===== src/rtl/cpu_mem_pkg.sv =====
// Shared definitions for the unified instruction/data memory port:
// default bus widths, requester ids and arbiter state encoding.
package cpu_mem_pkg;

    localparam int DEF_DATA_W = 16;
    localparam int DEF_ADDR_W = 12;

    localparam logic PORT_I = 1'b0;
    localparam logic PORT_D = 1'b1;

    typedef enum logic [1:0] {
        IDLE   = 2'd0,
        BUSY_I = 2'd1,
        BUSY_D = 2'd2
    } arb_state_t;

endpackage


===== src/rtl/mem_wait_ctr.sv =====
// Saturating memory-wait counter; tc flags the enabled cycle whose increment
// brings the count to TIMEOUT_CYC, so the caller can abort on that same edge.
module mem_wait_ctr #(
    parameter int TIMEOUT_CYC = 15
) (
    input  logic clk,
    input  logic rst,
    input  logic clr,
    input  logic en,
    output logic tc
);

    localparam logic [7:0] TOP  = 8'(TIMEOUT_CYC);
    localparam logic [7:0] LAST = 8'(TIMEOUT_CYC - 1);

    logic [7:0] cnt;

    always_ff @(posedge clk or posedge rst) begin
        if (rst) begin
            cnt <= '0;
        end else if (clr) begin
            cnt <= '0;
        end else if (en && (cnt != TOP)) begin
            cnt <= cnt + 8'd1;
        end
    end

    assign tc = en && (cnt == LAST);

endmodule


===== src/rtl/mem_port_arbiter.sv =====
// Round-robin arbiter sharing one single-ported memory between fetch (I) and
// load/store (D); registered memory request with timeout, combinational stall.
module mem_port_arbiter
    import cpu_mem_pkg::*;
#(
    parameter int DATA_W      = DEF_DATA_W,
    parameter int ADDR_W      = DEF_ADDR_W,
    parameter int TIMEOUT_CYC = 15
) (
    input  logic              clk,
    input  logic              rst,
    input  logic              i_req,
    input  logic [ADDR_W-1:0] i_addr,
    output logic [DATA_W-1:0] i_rdata,
    output logic              i_ack,
    input  logic              d_req,
    input  logic              d_we,
    input  logic [ADDR_W-1:0] d_addr,
    input  logic [DATA_W-1:0] d_wdata,
    output logic [DATA_W-1:0] d_rdata,
    output logic              d_ack,
    output logic              m_req,
    output logic              m_we,
    output logic [ADDR_W-1:0] m_addr,
    output logic [DATA_W-1:0] m_wdata,
    input  logic [DATA_W-1:0] m_rdata,
    input  logic              m_ack,
    output logic              stall,
    output logic              err
);

    arb_state_t state_q, state_d;
    logic       last_grant;
    logic       pend_i, pend_d;
    logic       grant, grant_port;
    logic       busy, done, timeout;
    logic       ctr_tc;

    // A port being acked this cycle is already served, so it must not win again.
    assign pend_i = i_req & ~i_ack;
    assign pend_d = d_req & ~d_ack;
    assign busy   = (state_q == BUSY_I) || (state_q == BUSY_D);
    assign stall  = pend_i | pend_d;

    mem_wait_ctr #(.TIMEOUT_CYC(TIMEOUT_CYC)) u_wait_ctr (
        .clk (clk),
        .rst (rst),
        .clr (grant),
        .en  (busy & ~m_ack),
        .tc  (ctr_tc)
    );

    always_comb begin
        state_d    = state_q;
        grant      = 1'b0;
        grant_port = PORT_I;
        done       = 1'b0;
        timeout    = 1'b0;
        case (state_q)
            IDLE: begin
                if (pend_i || pend_d) begin
                    grant = 1'b1;
                    if (pend_i && pend_d) begin
                        grant_port = ~last_grant;
                    end else begin
                        grant_port = pend_d ? PORT_D : PORT_I;
                    end
                    state_d = (grant_port == PORT_D) ? BUSY_D : BUSY_I;
                end
            end
            BUSY_I, BUSY_D: begin
                if (m_ack) begin
                    done    = 1'b1;
                    state_d = IDLE;
                end else if (ctr_tc) begin
                    timeout = 1'b1;
                    state_d = IDLE;
                end
            end
            default: state_d = IDLE;
        endcase
    end

    always_ff @(posedge clk or posedge rst) begin
        if (rst) begin
            state_q    <= IDLE;
            last_grant <= PORT_I;
            m_req      <= 1'b0;
            m_we       <= 1'b0;
            m_addr     <= '0;
            m_wdata    <= '0;
            i_rdata    <= '0;
            d_rdata    <= '0;
            i_ack      <= 1'b0;
            d_ack      <= 1'b0;
            err        <= 1'b0;
        end else begin
            state_q <= state_d;
            i_ack   <= 1'b0;
            d_ack   <= 1'b0;
            err     <= 1'b0;
            if (grant) begin
                m_req      <= 1'b1;
                m_we       <= (grant_port == PORT_D) & d_we;
                m_addr     <= (grant_port == PORT_D) ? d_addr : i_addr;
                last_grant <= grant_port;
                if (grant_port == PORT_D) begin
                    m_wdata <= d_wdata;
                end
            end
            if (done || timeout) begin
                m_req <= 1'b0;
                m_we  <= 1'b0;
                err   <= timeout;
                if (state_q == BUSY_I) begin
                    i_ack   <= 1'b1;
                    i_rdata <= timeout ? '0 : m_rdata;
                end else begin
                    d_ack <= 1'b1;
                    // Stores leave the last load value visible unless aborted.
                    if (timeout) begin
                        d_rdata <= '0;
                    end else if (!m_we) begin
                        d_rdata <= m_rdata;
                    end
                end
            end
        end
    end

endmodule


===== config.mk =====
export PLATFORM = ihp-sg13g2
export DESIGN_NAME = mem_port_arbiter
export DESIGN_NICKNAME = d
export VERILOG_FILES = /design/src/rtl/cpu_mem_pkg.sv /design/src/rtl/mem_wait_ctr.sv /design/src/rtl/mem_port_arbiter.sv
export SDC_FILE = /design/constraint.sdc
export NUM_CORES = 1
export LEC_CHECK = 0
export BUFFER_PORTS_ARGS = -buffer_cell sg13g2_buf_2
export CORE_MARGIN = 22
export CORE_UTILIZATION = 45
export DETAILED_ROUTE_END_ITERATION = 8
export GPL_TIMING_DRIVEN = 0
export PLACE_DENSITY = 0.74
export SYNTH_ARGS = -nofsm -noshare
export SYNTH_HDL_FRONTEND = slang
export SYNTH_SLANG_ARGS = --single-unit
export TNS_END_PERCENT = 30

===== constraint.sdc =====
create_clock -name clk -period 2.3 [get_ports clk]
set_clock_uncertainty 0.1 [all_clocks]
set_input_delay 0.46 -clock clk [delete_from_list [all_inputs] [get_ports clk]]
set_output_delay 0.46 -clock clk [all_outputs]
set_load 0.1 [all_outputs]

; ---- Word-level counts from Yosys, hierarchy flattened
; Index checks and enable logic that the tools add are counted.
[classes]
bitwise = 10
n_eq_ne = 7
n_reduce_logical = 14
muxes = 33
n_addsub = 1
[op_table]
columns = cell, n
row1 = 2-to-1 mux 16 bit, 3
row2 = 2-to-1 mux 1 bit, 22
row3 = 2-to-1 mux 8 bit, 2
row4 = 2-to-1 mux 12 bit, 1
row5 = "adder 8 x 1 -> 8 bit, second input constant", 1
row6 = "equality test 8 x 4 -> 1 bit, second input constant", 1
row7 = 2-to-1 mux 2 bit, 4
row8 = "inequality test 8 x 4 -> 1 bit, second input constant", 1
row9 = AND reduction 2 bit, 3
row10 = NOT 1 bit, 5
row11 = bitwise AND 1 bit, 4
row12 = one-hot mux 2 bit (2 select lines), 1
row13 = nonzero test 2 bit, 2
row14 = logical AND 1 bit, 3
row15 = logical OR 1 bit, 3
row16 = "inequality test 3 bit, second input constant", 1
row17 = AND reduction 3 bit, 1
row18 = "equality test 2 x 1 -> 1 bit, second input constant", 1
row19 = "equality test 2 bit, second input constant", 1
row20 = zero test 2 bit, 1
row21 = "inequality test 2 x 1 -> 1 bit, second input constant", 1
row22 = "inequality test 2 bit, second input constant", 1
row23 = OR reduction 2 bit, 1
row24 = OR 1 bit, 1
[totals]
in_bits = 62
word_cells = 77
output_inout_bits = 66
ff_bits = 76

; ---- Depth between registers and ports, before layout
; Gate-level depths: netlist of the first run.
[logic_depth]
ltp_word = 11
mapped_depth = 6
ltp_nobuf = 4

; ---- Cells and area by module
; Synthesis of the first run repeated with hierarchy kept, for this count alone.
[unflattened]
cells_unflattened = 316
area_unflattened_um2 = 5941.7
[by_module_without_submodules]
columns = module, seq_area_each_um2, instances, cells_each, area_each_um2
row1 = mem_port_arbiter, 3331.2, 1, 267, 5141.5
row2 = mem_wait_ctr, 391.9, 1, 49, 800.2

; ---- Worst setup path after synthesis of the first run
; OpenSTA, ideal clock, no wires.
[synth_timing]
path_kind = register to output
from = reg d_ack
to = out stall
setup_slack_ps = 640
path_buffers = 0
required_time_ps = 1740
t_arrival_ps = 1100
stages_incl_launch_ff = 3
path_cell_list = dfrbpq_1 > nand2b_1 > nand2_1
[synth_via]
elab_chain_cells = 3
[synth_rtl]
columns = item, line_no
row1 = "start, declared", mem_port_arbiter.sv:21  ; output logic d_ack,
row2 = "start signal, assigned", mem_port_arbiter.sv:95  ; d_ack <= 1'b0;
row3 = "start signal, assigned", mem_port_arbiter.sv:100  ; d_ack <= 1'b0;
row4 = "start signal, assigned", mem_port_arbiter.sv:119  ; d_ack <= 1'b1;
row5 = NOT 1 bit, mem_port_arbiter.sv:41  ; assign pend_d = d_req & ~d_ack;
row6 = bitwise AND 1 bit, mem_port_arbiter.sv:41
row7 = OR 1 bit, mem_port_arbiter.sv:43  ; assign stall = pend_i | pend_d;
row8 = "end, declared", mem_port_arbiter.sv:28  ; output logic stall,
; No other way between the ends.

; ---- Worst setup path after layout of the first run
[layout_timing]
from = reg u_wait_ctr.cnt[0]
to = reg i_rdata[6]
[layout_via]
elab_chain_cells = 7
word_cells_on_any_way = 8
[layout_rtl]
columns = item, line_no
row1 = "start, declared", mem_wait_ctr.sv:16  ; logic [7:0] cnt;
row2 = "start signal, assigned", mem_wait_ctr.sv:24  ; cnt <= cnt + 8'd1;
row3 = equality test 8 x 4 -> 1 bit (*), mem_wait_ctr.sv:28  ; assign tc = en && (cnt == LAST);
row4 = logical AND 1 bit (*), mem_wait_ctr.sv:28
row5 = 2-to-1 mux 1 bit (*), mem_port_arbiter.sv:75  ; end else if (ctr_tc) begin
row6 = 2-to-1 mux 1 bit (*), mem_port_arbiter.sv:72  ; if (m_ack) begin
row7 = 2-to-1 mux 1 bit (*), mem_port_arbiter.sv:59  ; case (state_q)
row8 = logical OR 1 bit, mem_port_arbiter.sv:111  ; if (done || timeout) begin
row9 = AND reduction 2 bit (no source line), -
row10 = "end signal, assigned", mem_port_arbiter.sv:117  ; i_rdata <= timeout ? '0 : m_rdata;
row11 = "end, declared", mem_port_arbiter.sv:14  ; output logic [DATA_W-1:0] i_rdata,
; Mark *: on every way between the ends. The rest lies on a longest branch, timed or not.
; A chain may end at the register's enable or synchronous reset.

==> out/qor.yml, run 1 <==
vias: 2804
numPortBuffers: 127
setup_viol: 0
synth_cell_type_count: 28
ys_ff_latch: 76
reg2reg_slack_ns: 0.69
dieHeight_um: 161
avgSynthCellArea_um2: 19.9
power_mw: 6.87
worst_ep_required_time_ns: 2.40
layout.nets: 541
slew_viol_final: 0
die_w_um: 161
drc_errors: 0
clock_latency_ns: 0.33
clock.fmax_ghz: 0.622
grt_pass1_wl_mm: 21.7
combPwrFrac: 0.469
first_iter_violations: 86
cts_hold_buf: 0
grt_usage: 0.0754
synth_top_area_share: 0.607
grt_pass1_vias: 3048
place_congestion: 0.568
hold_violations: 0
reg2reg_from: "u_wait_ctr.cnt[0]$_DFFE_PP0P_"
dpl.hpwl_mm: 11.4
max-slew-margin-rel: 0.867
cts_tree: "done"
syn_inst: 308
holdCritStartpoint: "m_req$_DFFE_PP0P_"
cts_root_buf: "buf_4"
crit_fanout: 8
p_int_mw: 3.88
rsz0062_at_grt: "false"
ir_drop_uv: 12800
hold_path.class: "flip-flop to flip-flop"
cts_sinks: 76
hold-path-endpoint: "m_req$_DFFE_PP0P_"
antenna_found_initial: 0
finalWirelength_mm: 14.2
layout_min_cycle_time_ns: 1.61
cts_buffers: 17
ys.warnings.count: 1
ios: 128
violations: "fanout limit"
nFillCells: 714
status: "finished, violations left"
fin_cells: 481
dp.cells: 460
firstDrtPassIters: 4
nWellTaps: 0
antenna_cells: 0
final_cell_mix: "buf_2 (131), dfrbpq_1 (76), mux2_1 (40)"
worst_pin_slew_ns: 0.334
synth_area_leaders: "dfrbpq_1 (61%), mux2_1 (12%), nand2_1 (4.5%)"
cts_htree_levels: 4
syn_area_um2: 6130
yosysTopAreaCell: "dfrbpq_1"
dieArea_um2: 25800
wl_per_cell_um: 29.6
gr-total-overflow: 0
pwr-share-seq: 0.406
ys_seq_area_frac: 0.607
grt_max_degree: 17
mostFrequentLayoutCell: "buf_2"
cts.reportedPaths.clkPinSlew_ns: 0.03
syn_nets: 370
worst_setup_path_start_kind: "flip-flop"
rows: 30
core_area_um2: 13200
drive_gt1_frac: 0.316
p_switching_mw: 2.99
swShare: 0.435
drv_cap: 0
clkPwrFrac: 0.126
powerDensity_nw_per_um2: 872
crit_type: "flip-flop to flip-flop"
ctsResizeCount: 0
post-route-period-util: 0.699
end_kind: "flip-flop"
rr_endpoint: "i_rdata[6]$_DFFE_PP0P_"
via_per_inst: 5.83
ff2ff_path_depth: 6
critical_path.startpoint: "u_wait_ctr.cnt[0]$_DFFE_PP0P_"
cp_data_arrival_time_ns: 1.71
ant_nets: 0
cts_buffer_depth: 2
area_growth_pct: 28.5
cts_setup_buffers: 0
start_util: 0.464
tns_ns: 0
min_path_cells: 2
p_leak_nw: 383
drv_fanout: 1
==> layer usage <==
layer | vias up | global-route usage | wire length, µm
Metal1 | 1469 | - | -
Metal2 | 1302 | 0.189 | 7640
Metal3 | 29 | 0.120 | 6420
Metal4 | 4 | 0 | 126
Metal5 | - | 0 | 42
==> logic make-up after synthesis <==
family | Yosys count | synth area share
buffers and inverters | 39 | 0.0438
multiplexers | 40 | 0.118
AND/OR/NAND/NOR | 96 | 0.135
flip-flops | 76 | 0.607
AO/OA/AOI/OAI | 53 | 0.0863
XOR/XNOR | 4 | 0.00947
==> area by class of cell <==
class | instances | area [µm²] | share of cell area
sequential | 76 | 3720 | 0.473
inverter | 25 | 136 | 0.0173
clock inverter | 4 | 21.8 | 0.00276
clock buffer | 17 | 392 | 0.0497
multi-input combinational | 193 | 2140 | 0.272
timing repair buffer | 152 | 1330 | 0.169
buffer | 14 | 132 | 0.0168
==> flip-flops by register name, summed over array words and instances (netlist names), 2 cells and up <==
register / count
d_rdata: 16
i_rdata: 16
m_wdata: 16
m_addr: 12
u_wait_ctr.cnt: 8
state_q: 2
==> per-stage QoR <==
step	worst slack (ns)	hold WS (ns)	utilization	instance area (µm²)
2_1_floorplan	0.211	0.179	-	6130
3_3_place_gp	-0.315	0.176	0.551	7280
3_5_place_dp	0.424	0.177	0.564	7460
4_1_cts	0.692	0.182	0.596	7880
5_1_grt	0.595	0.167	0.596	7880
6_report	0.693	0.184	0.596	7880
==> synthesized netlist by cell type <==
cell,instances
a21o_1,3
a21oi_1,10
a21oi_2,1
a221oi_1,1
a22oi_1,15
and2_1,2
buf_1,8
buf_2,4
buf_4,1
buf_8,1
dfrbpq_1,76
inv_1,25
mux2_1,40
nand2_1,38
nand2b_1,6
nand3_1,21
nand3b_1,3
nand4_1,3
nor2_1,8
nor2b_1,5
nor3_1,4
nor4_1,3
nor4_2,1
o21ai_1,23
or2_1,1
or3_1,1
xnor2_1,3
xor2_1,1
==> power by group through the flow <==
stage / Clock [mW] / Combinational, mW / Sequential [mW]
2_1_floorplan: 0 / 0.759 / 4.56
3_3_place_gp: 0 / 3.17 / 2.79
3_5_place_dp: 0 / 3.25 / 2.80
4_1_cts: 0.886 / 3.25 / 2.79
5_1_grt: 0.933 / 3.38 / 2.84
6_report: 0.863 / 3.22 / 2.79
==> worst max path at each step <==
stage | endpoint | slack (ns)
2_1_floorplan | d_ack$_DFF_PP0_ | 0.21
3_3_place_gp | m_wdata[7]$_DFFE_PP0P_ | -0.31
3_5_place_dp | m_wdata[1]$_DFFE_PP0P_ | 0.42
4_1_cts | i_rdata[6]$_DFFE_PP0P_ | 0.69
5_1_grt | m_wdata[1]$_DFFE_PP0P_ | 0.60
6_report | i_rdata[6]$_DFFE_PP0P_ | 0.69
==> worst max-delay path, cell delays in order, from the launching register on <==
cell and delay [ns]:
dfrbpq_1 0.23, nor4_2 0.17, nand3_1 0.26, a21oi_2 0.29
buf_8 0.15, buf_1 0.19, o21ai_1 0.10
(Power assumes the default switching activity.)
==> inputs of run 2 (changes only) <==
==> constraint.sdc (replaced) <==
create_clock -name clk -period 1.64 [get_ports clk]
set_clock_uncertainty 0.1 [all_clocks]
set_input_delay 0.328 -clock clk [delete_from_list [all_inputs] [get_ports clk]]
set_output_delay 0.328 -clock clk [all_outputs]
set_load 0.1 [all_outputs]
==> out/qor.yml, run 2 (same netlist as run 1, synthesis figures left out) <==
p_switching_mw: 4.19  # was 2.99 mW
cp_data_arrival_time_ns: 1.59  # was 1.71 ns
worst_setup_path_start_kind: "flip-flop"  # unchanged
violations: "fanout limit"  # unchanged
cts_buffers: 17  # unchanged
final_core_util: 0.596  # about the same
cts_hold_buf: 0  # unchanged
cts_buffer_depth: 2  # unchanged
first_iter_violations: 125  # was 86
layout_min_cycle_time_ns: 1.47  # was 1.61 ns
swShare: 0.435  # about the same
vias: 2764  # was 2804
mostFrequentLayoutCell: "buf_2"  # unchanged
tns_ns: 0  # unchanged
final_cell_mix: "buf_2 (133), dfrbpq_1 (76), mux2_1 (40)"  # was buf_2 (131), dfrbpq_1 (76), mux2_1 (40)
min_path_cells: 3  # was 2
cts_root_buf: "buf_4"  # unchanged
status: "finished, violations left"  # unchanged
ios: 128  # unchanged
crit_fanout: 8  # unchanged
crit_type: "flip-flop to flip-flop"  # unchanged
clkPwrFrac: 0.127  # was 0.126
numPortBuffers: 127  # unchanged
die_w_um: 161  # unchanged
dieArea_um2: 25800  # unchanged
core_area_um2: 13200  # unchanged
pwr-share-seq: 0.405  # was 0.406
wl_per_cell_um: 29.5  # was 29.6 µm
setup_viol: 0  # unchanged
p_int_mw: 5.45  # was 3.88 mW
ff2ff_path_depth: 7  # was 6
clock_latency_ns: 0.34  # was 0.33 ns
area_growth_pct: 28.6  # was 28.5%
slew_viol_final: 0  # unchanged
drv_fanout: 1  # unchanged
reg_top3: "d_rdata x16, i_rdata x16, m_wdata x16"  # unchanged
drv_cap: 0  # unchanged
dpl.hpwl_mm: 11.6  # was 11.4 mm
drive_gt1_frac: 0.324  # was 0.316
place_congestion: 0.579  # was 0.568
hold_path.class: "primary input to flip-flop"  # was flip-flop to flip-flop
end_kind: "flip-flop"  # unchanged
cts_tree: "done"  # unchanged
gr-total-overflow: 0  # unchanged
dieHeight_um: 161  # unchanged
stdcell_area_um2: 7890  # was 7880 µm²
via_per_inst: 5.75  # was 5.83
ant_nets: 0  # unchanged
combPwrFrac: 0.468  # was 0.469
ir_drop_uv: 12300  # was 12800 µV
grt_pass1_vias: 2974  # was 3048
grt_usage: 0.0755  # was 0.0754
layout.nets: 541  # unchanged
clock.fmax_ghz: 0.682  # was 0.622 GHz
grt_pass1_wl_mm: 21.3  # was 21.7 mm
cts_sinks: 76  # unchanged
max-slew-margin-rel: 0.875  # was 0.867
finalWirelength_mm: 14.2  # about the same
antenna_cells: 0  # unchanged
grt_max_degree: 17  # unchanged
powerDensity_nw_per_um2: 1220  # was 872 nW/µm²
firstDrtPassIters: 5  # was 4
worst_pin_slew_ns: 0.315  # was 0.334 ns
p_leak_nw: 382  # was 383 nW
cts.reportedPaths.clkPinSlew_ns: 0.03  # about the same
antenna_found_initial: 0  # unchanged
worst_ep_required_time_ns: 1.76  # was 2.40 ns
nWellTaps: 0  # unchanged
start_util: 0.464  # unchanged
power_mw: 9.65  # was 6.87 mW
rows: 30  # unchanged
drc_errors: 0  # unchanged
cts_htree_levels: 4  # unchanged
hold_violations: 0  # unchanged
post-route-period-util: 0.894  # was 0.699
rsz0062_at_grt: "false"  # unchanged
dpl-instance-area_um2: 7470  # was 7460 µm²
[run 2: cell count changes in the layout (fill, tap and decap cells not counted)]
cell / previous run / this run
inv_2: 0 / 1
buf_1: 33 / 31
nor2_1: 8 / 7
nor2_2: 0 / 1
buf_2: 131 / 133
inv_1: 29 / 28
[run 2: power by group through the flow]
stage               registers (mW)  clock network, mW  logic [mW]
floorplan                     6.39                  0        1.06
global route                  3.98               1.31        4.73
finish                        3.91               1.22        4.52
global placement              3.90                  0        4.44
CTS                           3.91               1.24        4.55
detailed placement            3.93                  0        4.55
[run 2: routing by layer]
layer | vias up | wire [µm] | part of all wire | GRT usage
Metal1 | 1474 | - | - | -
Metal2 | 1262 | 7760 | 0.55 | 0.191
Metal3 | 28 | 6280 | 0.44 | 0.119
Metal4 | 0 | 148 | 0.010 | 0
Metal5 | - | 0 | 0 | 0
[run 2: worst max-delay path, cell delays in order (launching register included)]
cell      delay (ns)
dfrbpq_1        0.23
nor2_1          0.16
nand3_1         0.11
buf_2           0.12
buf_2           0.15
buf_2           0.13
buf_1           0.18
mux2_1          0.18
[run 2: worst paths after layout]
check | from | end | slack (ns)
max | state_q[0]$_DFFE_PP0P_ | m_wdata[15]$_DFFE_PP0P_ | 0.17
max in group asynchronous | rst | m_wdata[13]$_DFFE_PP0P_ | 0.64
max reg2reg | state_q[0]$_DFFE_PP0P_ | m_wdata[15]$_DFFE_PP0P_ | 0.17
min reg2reg | m_req$_DFFE_PP0P_ | m_req$_DFFE_PP0P_ | 0.20
min in group asynchronous | rst | u_wait_ctr.cnt[6]$_DFFE_PP0P_ | 0.41
min | m_rdata[4] | i_rdata[4]$_DFFE_PP0P_ | 0.06
[run 2: layout make-up]
cell class	instances	area, µm²
repair buffers	152	1340
clock buffers	17	392
plain buffers	14	132
multi-input cells	193	2140
fillers	710	5340
flip-flops and latches	76	3720
inverters	25	138
clock inverters	4	21.8
[run 2: through the flow]
stage,hold slack [ns],setup WS (ns),std cells
4_1_cts,0.0515,0.0558,481
6_report,0.0610,0.173,481
3_3_place_gp,0.176,0.00575,435
5_1_grt,0.0426,0.0503,481
3_5_place_dp,0.184,-0.117,460
2_1_floorplan,0.179,0.0486,308
[run 2: repair_timing]
action | 4_1_cts | 5_1_grt
gates resized for setup | 0 | 3
setup endpoints to repair | 0 | 22
setup buffers | 0 | 0
==> inputs of run 3 (changes only) <==
--- a/config.mk
+++ b/config.mk
@@ -8,6 +8,7 @@
 export BUFFER_PORTS_ARGS = -buffer_cell sg13g2_buf_2
 export CORE_MARGIN = 22
 export CORE_UTILIZATION = 45
+export CTS_BUF_LIST = sg13g2_buf_8
 export DETAILED_ROUTE_END_ITERATION = 8
 export GPL_TIMING_DRIVEN = 0
 export PLACE_DENSITY = 0.74
==> out/qor.yml, run 3 (same netlist as run 1, synthesis figures left out) <==
clock_latency_ns: 0.23  # was 0.34 ns
ant_nets: 0  # unchanged
hold-path-endpoint: "i_rdata[4]$_DFFE_PP0P_"  # unchanged
worst_setup_path_start_kind: "flip-flop"  # unchanged
ir_drop_uv: 12300  # about the same
wl_per_cell_um: 29.5  # about the same
antenna_cells: 0  # unchanged
ios: 128  # unchanged
dieArea_um2: 25800  # unchanged
powerDensity_nw_per_um2: 1220  # about the same
crit_type: "flip-flop to flip-flop"  # unchanged
reg_top3: "d_rdata x16, i_rdata x16, m_wdata x16"  # unchanged
mostFrequentLayoutCell: "buf_2"  # unchanged
cp_data_arrival_time_ns: 1.48  # was 1.59 ns
worst_pin_slew_ns: 0.315  # about the same
cts_root_buf: "buf_8"  # was buf_4
tns_ns: 0  # unchanged
hold_violations: 0  # unchanged
cts_hold_buf: 0  # unchanged
grt_pass1_wl_mm: 21.3  # unchanged
grt_usage: 0.0755  # unchanged
end_kind: "flip-flop"  # unchanged
firstDrtPassIters: 5  # unchanged
max-slew-margin-rel: 0.874  # was 0.875
rows: 30  # unchanged
cts_buffer_depth: 2  # unchanged
layout_min_cycle_time_ns: 1.47  # about the same
cts_tree: "done"  # unchanged
die_w_um: 161  # unchanged
dpl.hpwl_mm: 11.6  # unchanged
start_util: 0.464  # unchanged
stdcell_area_um2: 7900  # was 7890 µm²
final_core_util: 0.597  # was 0.596
reg2reg_slack_ns: 0.17  # about the same
first_iter_violations: 119  # was 125
place_congestion: 0.579  # unchanged
area_growth_pct: 28.8  # was 28.6%
crit_fanout: 8  # unchanged
gr-total-overflow: 0  # unchanged
whs_ns: 0.172  # was 0.0610 ns
power_mw: 9.67  # was 9.65 mW
final_cell_mix: "buf_2 (133), dfrbpq_1 (76), mux2_1 (40)"  # unchanged
cts_buffers: 17  # unchanged
cts.reportedPaths.clkPinSlew_ns: 0.03  # about the same
p_leak_nw: 382  # about the same
slew_viol_final: 0  # unchanged
post-route-period-util: 0.895  # was 0.894
clock.fmax_ghz: 0.682  # about the same
ff2ff_path_depth: 7  # unchanged
reg2reg_from: "state_q[0]$_DFFE_PP0P_"  # unchanged
cts_htree_levels: 4  # unchanged
core_area_um2: 13200  # unchanged
rsz0062_at_grt: "false"  # unchanged
drv_cap: 0  # unchanged
cts_setup_buffers: 0  # unchanged
setup_viol: 0  # unchanged
drc_errors: 0  # unchanged
grt_max_degree: 17  # unchanged
finalWirelength_mm: 14.2  # about the same
worst_ep_required_time_ns: 1.65  # was 1.76 ns
numPortBuffers: 127  # unchanged
layout.nets: 541  # unchanged
violations: "fanout limit"  # unchanged
ctsResizeCount: 0  # unchanged
antenna_found_initial: 0  # unchanged
status: "finished, violations left"  # unchanged
hold_path.class: "primary input to flip-flop"  # unchanged
drv_fanout: 1  # unchanged
rr_endpoint: "m_wdata[15]$_DFFE_PP0P_"  # unchanged
nWellTaps: 0  # unchanged
dpl-instance-area_um2: 7470  # unchanged
via_per_inst: 5.74  # was 5.75
cts_sinks: 76  # unchanged
vias: 2763  # was 2764
grt_pass1_vias: 2974  # unchanged
drive_gt1_frac: 0.324  # unchanged
holdCritStartpoint: "m_rdata[4]"  # unchanged
min_path_cells: 3  # unchanged
dieHeight_um: 161  # unchanged
## run 3: worst max path at each step
stage	start	to	slack, ns	cells after the start
after floorplan	d_ack$_DFF_PP0_	u_wait_ctr.cnt[3]$_DFFE_PP0P_	0.05	3
after global routing	state_q[0]$_DFFE_PP0P_	m_wdata[2]$_DFFE_PP0P_	0.05	7
after CTS	state_q[0]$_DFFE_PP0P_	m_wdata[2]$_DFFE_PP0P_	0.06	7
after global placement	rst	m_wdata[7]$_DFFE_PP0P_	0.006	2
after detailed placement	i_req	m_wdata[1]$_DFFE_PP0P_	-0.12	8
final	state_q[0]$_DFFE_PP0P_	m_wdata[15]$_DFFE_PP0P_	0.17	7
## run 3: stage by stage
stage,std cells,setup WS (ns)
finish,481,0.173
global route,481,0.0520
CTS,481,0.0581
detailed placement,460,-0.117
global placement,435,0.00575
floorplan,308,0.0486
## run 3: area by class of cell
| cell class | count | area (µm²) |
|---|---|---|
| Fill cell | 708 | 5330 |
| Sequential cell | 76 | 3720 |
| Multi-Input combinational cell | 193 | 2140 |
| Timing Repair Buffer | 152 | 1340 |
| Clock buffer | 17 | 401 |
| Inverter | 25 | 138 |
| Buffer | 14 | 132 |
| Clock inverter | 4 | 21.8 |
## run 3: report_power, final
part | internal, mW | switching (mW)
Clock | 0.760 | 0.479
Combinational | 1.12 | 3.40
Sequential | 3.59 | 0.316
Total | 5.47 | 4.20
## run 3: critical path, cell delays in order (launching register included)
cell and delay [ns]:
dfrbpq_1 0.23, nor2_1 0.16, nand3_1 0.11, buf_2 0.11
buf_2 0.15, buf_2 0.13, buf_1 0.18, mux2_1 0.18
## run 3: per-layer routing
layer   routed length [µm]  global-route usage
Metal5                   0                   0
Metal4                 142                   0
Metal3                6280               0.119
Metal2                7770               0.191
